--- src/rtl/grade_sort_sequencer.sv ---
// Conveyor grading sequencer: accepts one item, waits for the sensors to settle, grades it,
// holds the diverter gate on the matching bin, and keeps saturating per-grade tallies.
module grade_sort_sequencer #(
  parameter int unsigned SETTLE_CYCLES = 4,
  parameter int unsigned GATE_CYCLES   = 8,
  parameter int unsigned CNT_W         = 8
) (
  input  logic             clk,
  input  logic             rst_n,
  input  logic             item_valid_i,
  output logic             item_ready_o,
  input  logic             weight_ok_i,
  input  logic             size_ok_i,
  input  logic             color_ok_i,
  input  logic             clear_counts_i,
  output logic             grade_valid_o,
  output logic [1:0]       grade_o,
  output logic [1:0]       bin_sel_o,
  output logic             gate_en_o,
  output logic [CNT_W-1:0] cnt_high_o,
  output logic [CNT_W-1:0] cnt_medium_o,
  output logic [CNT_W-1:0] cnt_low_o,
  output logic [CNT_W-1:0] cnt_reject_o,
  output logic             overrun_o
);

  localparam int unsigned MaxCycles = (SETTLE_CYCLES > GATE_CYCLES) ? SETTLE_CYCLES
                                                                     : GATE_CYCLES;
  localparam int unsigned TimerW    = (MaxCycles > 1) ? $clog2(MaxCycles) : 1;
  localparam logic [TimerW-1:0] SettleLoad = TimerW'(SETTLE_CYCLES - 1);
  localparam logic [TimerW-1:0] GateLoad   = TimerW'(GATE_CYCLES - 1);

  localparam logic [1:0] GradeHigh   = 2'd3;
  localparam logic [1:0] GradeMedium = 2'd2;
  localparam logic [1:0] GradeLow    = 2'd1;
  localparam logic [1:0] GradeReject = 2'd0;

  typedef enum logic [1:0] {StIdle, StSettle, StGrade, StDivert} state_e;

  state_e              state_q, state_d;
  logic [TimerW-1:0]   timer_q, timer_d;
  logic [1:0]          grade_q, grade_d;
  logic [1:0]          bin_sel_q;
  logic                sample;
  logic                valid_q;
  logic                overrun_q;
  logic [CNT_W-1:0]    cnt_q [4];

  always_comb begin
    if (!weight_ok_i) begin
      grade_d = GradeReject;
    end else if (!size_ok_i) begin
      grade_d = GradeLow;
    end else if (!color_ok_i) begin
      grade_d = GradeMedium;
    end else begin
      grade_d = GradeHigh;
    end
  end

  always_comb begin
    state_d = state_q;
    timer_d = timer_q;
    sample  = 1'b0;
    case (state_q)
      StIdle: begin
        if (item_valid_i) begin
          state_d = StSettle;
          timer_d = SettleLoad;
        end
      end
      StSettle: begin
        if (timer_q == '0) begin
          state_d = StGrade;
          sample  = 1'b1;
        end else begin
          timer_d = timer_q - TimerW'(1);
        end
      end
      StGrade: begin
        state_d = StDivert;
        timer_d = GateLoad;
      end
      StDivert: begin
        if (timer_q == '0) begin
          state_d = StIdle;
        end else begin
          timer_d = timer_q - TimerW'(1);
        end
      end
      default: state_d = StIdle;
    endcase
  end

  always_ff @(posedge clk or negedge rst_n) begin
    if (!rst_n) begin
      state_q   <= StIdle;
      timer_q   <= '0;
      grade_q   <= GradeReject;
      bin_sel_q <= GradeReject;
      valid_q   <= 1'b0;
    end else begin
      state_q <= state_d;
      timer_q <= timer_d;
      valid_q <= item_valid_i;
      if (sample) begin
        grade_q <= grade_d;
      end
      if (state_q == StGrade) begin
        bin_sel_q <= grade_q;
      end
    end
  end

  // Only a fresh offer while busy is an overrun; a level held since acceptance is the
  // pending next item, picked up in the following idle cycle.
  logic overrun_set;
  assign overrun_set = item_valid_i && !valid_q && (state_q != StIdle);

  always_ff @(posedge clk or negedge rst_n) begin
    if (!rst_n) begin
      overrun_q <= 1'b0;
    end else if (clear_counts_i) begin
      overrun_q <= 1'b0;
    end else if (overrun_set) begin
      overrun_q <= 1'b1;
    end
  end

  always_ff @(posedge clk or negedge rst_n) begin
    if (!rst_n) begin
      for (int i = 0; i < 4; i++) begin
        cnt_q[i] <= '0;
      end
    end else begin
      for (int i = 0; i < 4; i++) begin
        if (clear_counts_i) begin
          cnt_q[i] <= '0;
        end else if (state_q == StGrade && grade_q == 2'(i) && cnt_q[i] != '1) begin
          cnt_q[i] <= cnt_q[i] + CNT_W'(1);
        end
      end
    end
  end

  assign item_ready_o  = (state_q == StIdle);
  assign grade_valid_o = (state_q == StGrade);
  assign grade_o       = (state_q == StGrade) ? grade_q : 2'd0;
  assign gate_en_o     = (state_q == StDivert);
  assign bin_sel_o     = bin_sel_q;
  assign overrun_o     = overrun_q;
  assign cnt_high_o    = cnt_q[3];
  assign cnt_medium_o  = cnt_q[2];
  assign cnt_low_o     = cnt_q[1];
  assign cnt_reject_o  = cnt_q[0];

endmodule

--- config.mk ---
export PLATFORM = asap7
export DESIGN_NAME = grade_sort_sequencer
export DESIGN_NICKNAME = d
export VERILOG_FILES = /design/src/rtl/grade_sort_sequencer.sv
export SDC_FILE = /design/constraint.sdc
export NUM_CORES = 1
export LEC_CHECK = 0
export ABC_CLOCK_PERIOD_IN_PS = 380
export BUFFER_PORTS_ARGS = -buffer_cell BUFx2_ASAP7_75t_R
export CAP_MARGIN = 20
export CELL_PAD_IN_SITES_DETAIL_PLACEMENT = 1
export CELL_PAD_IN_SITES_GLOBAL_PLACEMENT = 2
export CORE_ASPECT_RATIO = 0.7
export CORE_UTILIZATION = 40
export CORNER = BC
export CTS_BUF_LIST = BUFx16f_ASAP7_75t_R
export CTS_CLUSTER_DIAMETER = 5
export DETAILED_ROUTE_END_ITERATION = 8
export HOLD_SLACK_MARGIN = 2.0
export PLACE_DENSITY = 0.86
export SLEW_MARGIN = 20
export SYNTH_ARGS = -nofsm -noshare
export SYNTH_HDL_FRONTEND = slang
export SYNTH_SLANG_ARGS = --single-unit
--- constraint.sdc ---
# times in ps, capacitances in fF
create_clock -name clk -period 380 [get_ports clk]
set_input_delay 57 -clock clk [delete_from_list [all_inputs] [get_ports clk]]
set_output_delay 57 -clock clk [all_outputs]
set_load 2 [all_outputs]
Word level (Yosys, flattened, before mapping)
Index checks and enable logic that the tools add are counted.

$add $sub $neg: 5. $lt $le $gt $ge: 0. Reduce and logical (&&, ||, !) cells: 23. Bitwise operators: 0. Multiplexer cells: 23. Equality and inequality tests: 14. Shifts and indexed selects: 0. Multiply operators: 0. Div/mod/pow operators: 0.

Operator list (count): 2-to-1 mux 8 bit (8); adder 8 x 1 -> 8 bit, second input constant (4); inequality test 8 bit, second input constant (4); 2-to-1 mux 2 bit (6); nonzero test 2 bit (6); logical AND 1 bit (10); one-hot mux 3 bit (3 select lines) (1); equality test 2 bit, second input constant (4); one-hot mux 2 bit (4 select lines) (1); 2-to-1 mux 3 bit (2); inequality test 2 bit, second input constant (3); 2-to-1 mux 1 bit (5); equality test 2 x 1 -> 1 bit, second input constant (2); logical NOT 2 bit (2); logical NOT 3 bit (1); AND reduction 3 bit (1); subtractor 3 x 1 -> 3 bit, second input constant (1); inequality test 2 x 1 -> 1 bit, second input constant (1); AND reduction 2 bit (1); OR reduction 2 bit (1); logical NOT 1 bit (1).

Logic and storage cells: 75. Memories: 0. Output and inout port bits: 40. Bits in latches: 0. RAM bits: 0. Memory bits (read-only): 0. Bits in registers: 43.

Logic depth before layout (Yosys ltp)
Gate-level depths: netlist of run 1.

Word-level depth: 5. Depth in mapped cells: 5.

Worst setup path after synthesis of run 1
Ideal clock, no wire load.

Kind: register to register. Start: register cnt_q, in the netlist cnt_high_o[1]. End: register cnt_q, in the netlist cnt_high_o[6]. Cell stages (with the launch flop): 5. Path slack: 195.3 ps. Arrival time: 169.6 ps. Period minus slack after synthesis: 184.7 ps. Path buffers: 0. Cell sequence: DFFASRHQNx1 > OR4x1 > OR5x1 > OR3x1 > AOI21x1.

Cells in the longest elaborated chain, start to end: 3. Elaborated cells on any way between the ends: 6. Those cells by class: add/sub: 1; eq/ne: 1; mux: 2; reduce/logical: 2.

RTL lines: start: declaration (line 47) `logic [CNT_W-1:0] cnt_q [4];`; start signal: indexed assignment (line 140) `cnt_q[i] <= cnt_q[i] + CNT_W'(1);`; adder 8 x 1 -> 8 bit / inequality test 8 bit (equally long branches) (line 140, 139); 2-to-1 mux 8 bit / logical AND 1 bit (equally long branches) (line 139) `end else if (state_q == StGrade && grade_q == 2'(i) && cnt_q[i] != '1) begin`; 2-to-1 mux 8 bit / nonzero test 2 bit (equally long branches).

Several ways; a longest one is shown, not always the timed one. The select of a mux whose other input is x is not followed. A chain may end at the register's enable or synchronous reset.

Final worst setup path of run 1
Start: register state_q[1]. End: output port grade_valid_o.

Cells in the longest elaborated chain, start to end: 1.

RTL lines: start: declaration (line 40) `state_e state_q, state_d;`; start signal: assignment (line 97) `state_q <= StIdle;`; start signal: assignment (line 103) `state_q <= state_d;`; equality test 2 bit (line 147) `assign grade_valid_o = (state_q == StGrade);`; end: declaration (line 16) `output logic grade_valid_o,`.

Every way passes these cells.

==> results of run 1 <==
registers in the layout (all words and copies together), names as in the netlist:
register / flops
cnt_high_o: 8
valid_q: 1
cnt_low_o: 8
bin_sel_o: 2
cnt_medium_o: 8
overrun_o: 1
grade_q: 2
timer_q: 3
state_q: 2
cnt_reject_o: 8
Yosys cell counts (3+ instances only):
cell,number,area [µm²]
OR5x1,12,1.400
OR4x1,14,1.429
XNOR2x2,3,0.4811
AO21x1,12,1.050
INVx2,3,0.1750
AND3x1,17,1.487
OR2x2,7,0.6124
AND2x2,3,0.2624
OA21x2,8,0.8165
DFFASRHQNx1,43,16.30
INVx1,42,1.837
AND5x1,6,0.6998
AO31x2,3,0.6998
BUFx2,10,0.7290
AOI21x1,3,0.3499
OAI21x1,11,1.283
NAND2x1,6,0.5249
NOR2x1,19,1.662
OA211x2,9,1.050
OR3x1,19,1.662
layer usage:
metal | track usage [%] | share of wire [%] | vias to the layer above
M1 | - | - | 1040
M2 | 17.75 | 43 | 1568
M3 | 13.28 | 46 | 154
M4 | 2.224 | 7.6 | 32
M5 | 1.913 | 3.3 | 0
M6 | 0 | 0 | 0
M7 | 0 | 0 | -
how the worst max path moves through the flow:
| stage | start | to | cells after the start |
|---|---|---|---|
| floorplan | cnt_high_o[1] | cnt_high_o[6] | 4 |
| global placement | clear_counts_i | cnt_medium_o[5] | 4 |
| finish | state_q[1] | grade_valid_o | 3 |
| detailed placement | clear_counts_i | cnt_medium_o[5] | 4 |
| global route | state_q[1] | grade_valid_o | 3 |
| CTS | state_q[1] | grade_valid_o | 3 |
cells in the final DEF (no fill, tap or decap), drive strengths merged, types with 2 or more instances in the layout:
master,count
DFFASRHQN,43
AO21,12
OA21,8
NOR2,19
XNOR2,3
NAND2,6
TIEHI,43
AND5,6
INV,46
AND3,18
OA211,9
OR4,14
AO31,3
BUF,51
OR2,7
OR3,19
AOI211,2
AND4,2
OR5,12
AOI21,3
AND2,3
OAI21,11
power by group:
| part | total [mW] | leakage [nW] | internal (mW) | switching (mW) |
|---|---|---|---|---|
| clock network | 0.185 | 1.65 | 0.120 | 0.0646 |
| registers | 0.184 | 4.46 | 0.141 | 0.0429 |
| logic | 0.136 | 14.6 | 0.0663 | 0.0701 |
area by class of cell:
type / count / area (µm²) / share of cell area (%)
clock buffers: 5 / 1.604 / 3.672
clock inverters: 1 / 0.04374 / 0.1001
inverters: 45 / 2.012 / 4.606
multi-input cells: 161 / 16.80 / 38.45
flip-flops and latches: 43 / 16.30 / 37.32
well taps: 58 / 1.691 / 3.872
tie cells: 43 / 1.881 / 4.306
repair buffers: 46 / 3.353 / 7.677
critical path, delay by kind of cell (launching register included):
family        cells  cell delay (ps)
flops             1               80
buf+inv           2               44
simple gates      1               27
kinds of logic (layout without fill, tap and decap cells):
kind of cell / Yosys count / in the layout / share of synthesized area (%)
compound gates: 50 / 50 / 16.47
other cells: 1 / 43 / 0.1211
xor+xnor: 3 / 3 / 1.332
buf+inv: 57 / 97 / 8.236
flops: 43 / 43 / 45.14
simple gates: 108 / 108 / 28.70
stage by stage:
step	util, %	cell area (µm²)
global placement	47.57	42.03
detailed placement	47.57	42.03
global route	49.43	43.68
floorplan	-	37.95
CTS	49.43	43.68
finish	49.43	43.68
==> flow_summary_export.csv, run 1 <==
group,metric,value,unit
cts,clockBufferDepth,2,
cts,cts.sinks,43,
grt,overflow,0,
die,io_pins,47,
cts,cts_setup_buffers,0,
timing,max_freq,4.129,GHz
timing,tightest_slew,151.8,ps
cts,path_clk_slew,9,ps
cts,clock_latency,32,ps
timing,tns,0,ps
flow_run,cap_violations,0,
timing,rsz0062_at_grt,"false",
worst_hold_path,hold_path_end,"valid_q",
timing,final.setup_skew,2.652,ps
yosys,synth_cell_types,30,
die,rows,29,
detailed_routing,first_pass_iters,2,
final_layout,n_fill_cell,632,
yosys,async_flop_share,100.0,%
cts,cts_tree,"done",
placement,globalplace.congestion,0.5305,
timing,slew_violations,0,
placement,dp.cells,396,
status,outcome,"finished, final reports clean",
setup_path,r2r_start,"state_q[0]",
die,die_area,132.9,µm²
detailed_routing,wl_m3,351,µm
final_layout,instances_no_fill,402,
timing,slew_headroom,52.58,%
setup_path,arrival,185,ps
yosys,yosysWarnings,1,
yosys,yosysSeqAreaShare,45.14,%
placement,port_buffers,46,
detailed_routing,drtIter0Drc,54,
setup_path,rrSetupSlack,155,ps
detailed_routing,post_drt_wl_per_cell,1.898,µm
yosys,syn_avg_cell_area,0.1378,µm²
yosys,synth_ff_type,"DFFASRHQNx1",
die,chipHeight,9.949,µm
yosys,synth_area,36.12,µm²
detailed_routing,m2_length,327,µm
timing,setup_viol,0,
grt,grt_pass1_vias,2632,
pwr,p_total,0.5056,mW
timing,finalHoldViolCount,0,
setup_path,r2r_cells,4,
setup_path,critPathMaxFanout,17,
final_layout,final_layout_size_suffix_gt1_share,25.87,%
setup_path,startpoint_type,"register",
detailed_routing,wl_m4,58,µm
die,design.core.area,88.37,µm²
timing,period_needed,242.2,ps
cts,htree_levels,2,
placement,dp_hpwl,547.7,µm
grt,grt_start_max_net_pins,44,
setup_path,cp.required,323,ps
yosys,syn_inst,262,
timing,setup_slack,137.8,ps
timing,timing.final.crit_share,63.74,%
pwr,p_per_area,11580,mW/mm²
setup_path,endpoint_kind,"output port",
cts,numCtsBuffers,5,
pwr,p_leak,20.70,nW
grt,grt_pass1_wl,1243,µm
die,die_w,13.36,µm
setup_path,cpMaxStageDelayCell,"DFFASRHQNx1",
final_layout,antenna_cells,0,
worst_hold_path,worstHoldPathType,"input port to register",
setup_path,critPathKind,"register to output port",
placement,post-place-ws,149.5,ps
timing,whs,28.41,ps
pwr,ir_drop,0.005009,V
cts,post_cts_resized,0,
detailed_routing,vias,2794,
detailed_routing,wl,763,µm
final_layout,area_delta_synth_final,20.95,%
worst_hold_path,min_from,"item_valid_i",
detailed_routing,drc,0,
yosys,ys_ff_latch,43,
cts,cts_hold_buffers,0,
die,start_util,40.87,%
final_layout,finish.net_count,352,
detailed_routing,drt.antenna.violating_nets,0,
grt,grt_use_total,7.164,%
setup_path,cpPeakStageDelay,80,ps
detailed_routing,viasPerCell,6.950,
cts,root_buffer,"BUFx16f",
worst_hold_path,min_path_cells,1,
setup_path,r2r-end,"cnt_low_o[6]",
setup_path,path_cells,"INVx2 -> AND2x2 -> BUFx2",
No activity file was read; power rests on OpenSTA's default activity.
==> run 2, diff against run 1 <==
--- a/config.mk
+++ b/config.mk
@@ -5,19 +5,20 @@
 export SDC_FILE = /design/constraint.sdc
 export NUM_CORES = 1
 export LEC_CHECK = 0
-export ABC_CLOCK_PERIOD_IN_PS = 380
+export ABC_AREA = 1
+export ABC_CLOCK_PERIOD_IN_PS = 220
 export BUFFER_PORTS_ARGS = -buffer_cell BUFx2_ASAP7_75t_R
 export CAP_MARGIN = 20
 export CELL_PAD_IN_SITES_DETAIL_PLACEMENT = 1
 export CELL_PAD_IN_SITES_GLOBAL_PLACEMENT = 2
 export CORE_ASPECT_RATIO = 0.7
-export CORE_UTILIZATION = 40
+export CORE_UTILIZATION = 35
 export CORNER = BC
 export CTS_BUF_LIST = BUFx16f_ASAP7_75t_R
 export CTS_CLUSTER_DIAMETER = 5
 export DETAILED_ROUTE_END_ITERATION = 8
 export HOLD_SLACK_MARGIN = 2.0
-export PLACE_DENSITY = 0.86
+export PLACE_DENSITY = 0.79
 export SLEW_MARGIN = 20
 export SYNTH_ARGS = -nofsm -noshare
 export SYNTH_HDL_FRONTEND = slang
==> constraint.sdc (replaced) <==
# times in ps, capacitances in fF
create_clock -name clk -period 220 [get_ports clk]
set_input_delay 33 -clock clk [delete_from_list [all_inputs] [get_ports clk]]
set_output_delay 33 -clock clk [all_outputs]
set_load 2 [all_outputs]
==> run 2 against run 1 <==
  * Final cell count grew 22%
  * Worst setup slack lost 130 ps
  * Clock power grew 81%
  * First-iteration DRC count shrank 35%
  * Global-route usage shrank 0.74 points
  * Die area grew 30%
  * Highest routed layer unchanged
  * Combinational power grew 130%
  * Sequential power grew 59%
  * Non-clock buffer count grew 11
  * Routed wire length grew 10%
==> flow_summary_export.csv, run 2 <==
group,metric,value,unit
cts,htree_levels,2,
final_layout,final_common_cell,"INVx1",
placement,post_dp_cell_area,50.64,µm²
cts,cts_tree,"done",
yosys,synth_top_area_share,37.73,%
cts,clockBufferDepth,2,
cts,post_cts_resized,0,
detailed_routing,first_pass_iters,3,
yosys,synth_cell_types,26,
timing,tightest_slew,151.0,ps
setup_path,cp.required,187,ps
timing,finalHoldViolCount,0,
timing,tns,0,ps
timing,final.setup_skew,2.123,ps
final_layout,layout_common_cells,"58 x INVx1, 57 x NAND2x1, 47 x BUFx2, 43 x DFFASRHQNx1, 43 x TIEHIx1",
worst_hold_path,worstHoldPathType,"input port to register",
final_layout,antenna_cells,0,
setup_path,cpMaxStageDelayCell,"DFFASRHQNx1",
status,outcome,"finished, final reports clean",
die,start_util,35.57,%
detailed_routing,post_drt_wl_per_cell,1.717,µm
cts,clock_latency,32,ps
pwr,p_per_area,17900,mW/mm²
die,rows,34,
yosys,synth_ff_type,"DFFASRHQNx1",
yosys,syn_avg_cell_area,0.1346,µm²
timing,timing.final.crit_share,95.96,%
yosys,yosysTopAreaCell,"DFFASRHQNx1",
cts,path_clk_slew,9,ps
grt,overflow,0,
setup_path,path_cells,"BUFx3 -> NAND2x1 -> BUFx3 -> NOR2x1 -> BUFx2",
die,chipHeight,11.30,µm
yosys,async_flop_share,100.0,%
pwr,ir_drop,0.006570,V
pwr,p_total,0.9437,mW
yosys,ys_ff_latch,43,
final_layout,final_cell_area,52.71,µm²
yosys,synth_common_cells,"57 x INVx1, 57 x NAND2x1, 43 x DFFASRHQNx1",
timing,period_needed,211.1,ps
die,io_pins,47,
cts,cts.sinks,43,
detailed_routing,drc,0,
timing,slew_violations,0,
pwr,p_leak,25.84,nW
grt,grt_start_max_net_pins,44,
die,die_w,15.28,µm
yosys,yosysWarnings,1,
setup_path,arrival,178,ps
timing,rsz0062_at_grt,"false",
final_layout,area_delta_synth_final,22.00,%
detailed_routing,viasPerCell,5.910,
detailed_routing,drtIter0Drc,35,
grt,grt_pass1_vias,2937,
cts,numCtsBuffers,5,
die,die_area,172.6,µm²
yosys,yosysSeqAreaShare,37.73,%
final_layout,utilization,43.40,%
flow_run,cap_violations,0,
yosys,synth_area,43.20,µm²
setup_path,cpMostUsedCell,"BUFx3",
die,design.core.area,121.5,µm²
detailed_routing,vias,2902,
timing,max_freq,4.737,GHz
detailed_routing,wl,843,µm
grt,grt_pass1_wl,1414,µm
timing,whs,14.45,ps
cts,root_buffer,"BUFx16f",
timing,setup_viol,0,
placement,port_buffers,46,
detailed_routing,drt.antenna.violating_nets,0,
setup_path,cpPeakStageDelay,52,ps
placement,globalplace.congestion,0.5149,
setup_path,critPathKind,"register to output port",
placement,dp_hpwl,655.4,µm
yosys,syn_inst,321,
grt,grt_use_total,6.427,%
setup_path,startpoint_type,"register",
final_layout,finish.net_count,429,
yosys,yosys-top-cells-area,"DFFASRHQNx1 38%, NAND2x1 12%, OAI21x1 7.6%",
timing,slew_headroom,52.80,%
setup_path,critPathMaxFanout,6,
final_layout,final_layout_size_suffix_gt1_share,25.30,%
setup_path,endpoint_kind,"output port",
-- run 2: cell count changes in the layout (fill, tap and decap cells not counted), moves of 9 or more --
cell,change
XOR2x2,+16
NOR2x1,+14
INVx1,+15
AOI21x1,+22
OR3x1,-17
AND3x1,-13
OR4x1,-14
OAI21x1,+17
NAND2x1,+51
NAND3x1,+9
OR5x1,-12
BUFx3,+9
-- run 2: final cells by class --
type / instances / area (µm²)
clock buffers: 5 / 1.604
clock inverters: 3 / 0.1604
fillers: 788 / 68.74
inverters: 61 / 2.785
multi-input cells: 211 / 23.63
flip-flops and latches: 43 / 16.30
well taps: 68 / 1.983
tie cells: 43 / 1.881
repair buffers: 57 / 4.359
-- run 2: cells by family (layout without fill, tap and decap cells) --
| group | after synthesis | count (layout) | share of synthesized area (%) |
|---|---|---|---|
| simple gates | 131 | 131 | 31.79 |
| buf+inv | 66 | 126 | 7.459 |
| compound gates | 64 | 64 | 16.98 |
| flops | 43 | 43 | 37.73 |
| xor+xnor | 16 | 16 | 5.940 |
| other cells | 1 | 43 | 0.1012 |
-- run 2: report_power, final --
| part | switching (mW) | leakage, nW | internal [mW] |
|---|---|---|---|
| clock | 0.123 | 1.71 | 0.211 |
| sequential | 0.0443 | 4.48 | 0.249 |
| combinational | 0.188 | 19.6 | 0.129 |
| total | 0.355 | 25.8 | 0.589 |
-- run 2: per-stage QoR --
step           setup WS, ps  cells
2_1_floorplan         29.67    363
3_5_place_dp          23.26    480
6_report              8.879    491
5_1_grt               2.372    491
3_3_place_gp          26.73    480
4_1_cts               5.527    489
-- run 2: worst paths after layout --
check,slack (ps),from,endpoint,cells past startpoint
max,9,state_q[0],grade_o[0],5
min,14,item_valid_i,valid_q,2
max reg2reg,21,cnt_low_o[0],cnt_low_o[0],6
min reg2reg,43,cnt_high_o[7],cnt_high_o[7],1
max in group asynchronous,161,rst_n,timer_q[2],1
min in group asynchronous,30,rst_n,cnt_high_o[6],1
-- run 2: repair_timing --
item	4_1_cts	5_1_grt
hold buffers	1	0
endpoints found under the setup margin	0	1
setup buffers	0	2
hold endpoints to repair	1	0
-- run 2: layer usage --
metal  wire (µm)  global-route usage (%)  share of wire [%]  vias up
M1             -                       -                  -     1145
M2           387                   15.89                 46     1634
M3           375                   11.77                 44       86
M4            50                   2.278                5.9       37
M5            29                   1.562                3.4        0
M6             0                       0                  0        0
M7             0                       0                  0        -
-- run 2: worst max-delay path, delay by kind of cell, from the launching register on --
kind                   cells  cell delay, ps
AND/OR/NAND/NOR            2              28
flip-flops                 1              52
buffers and inverters      3              65
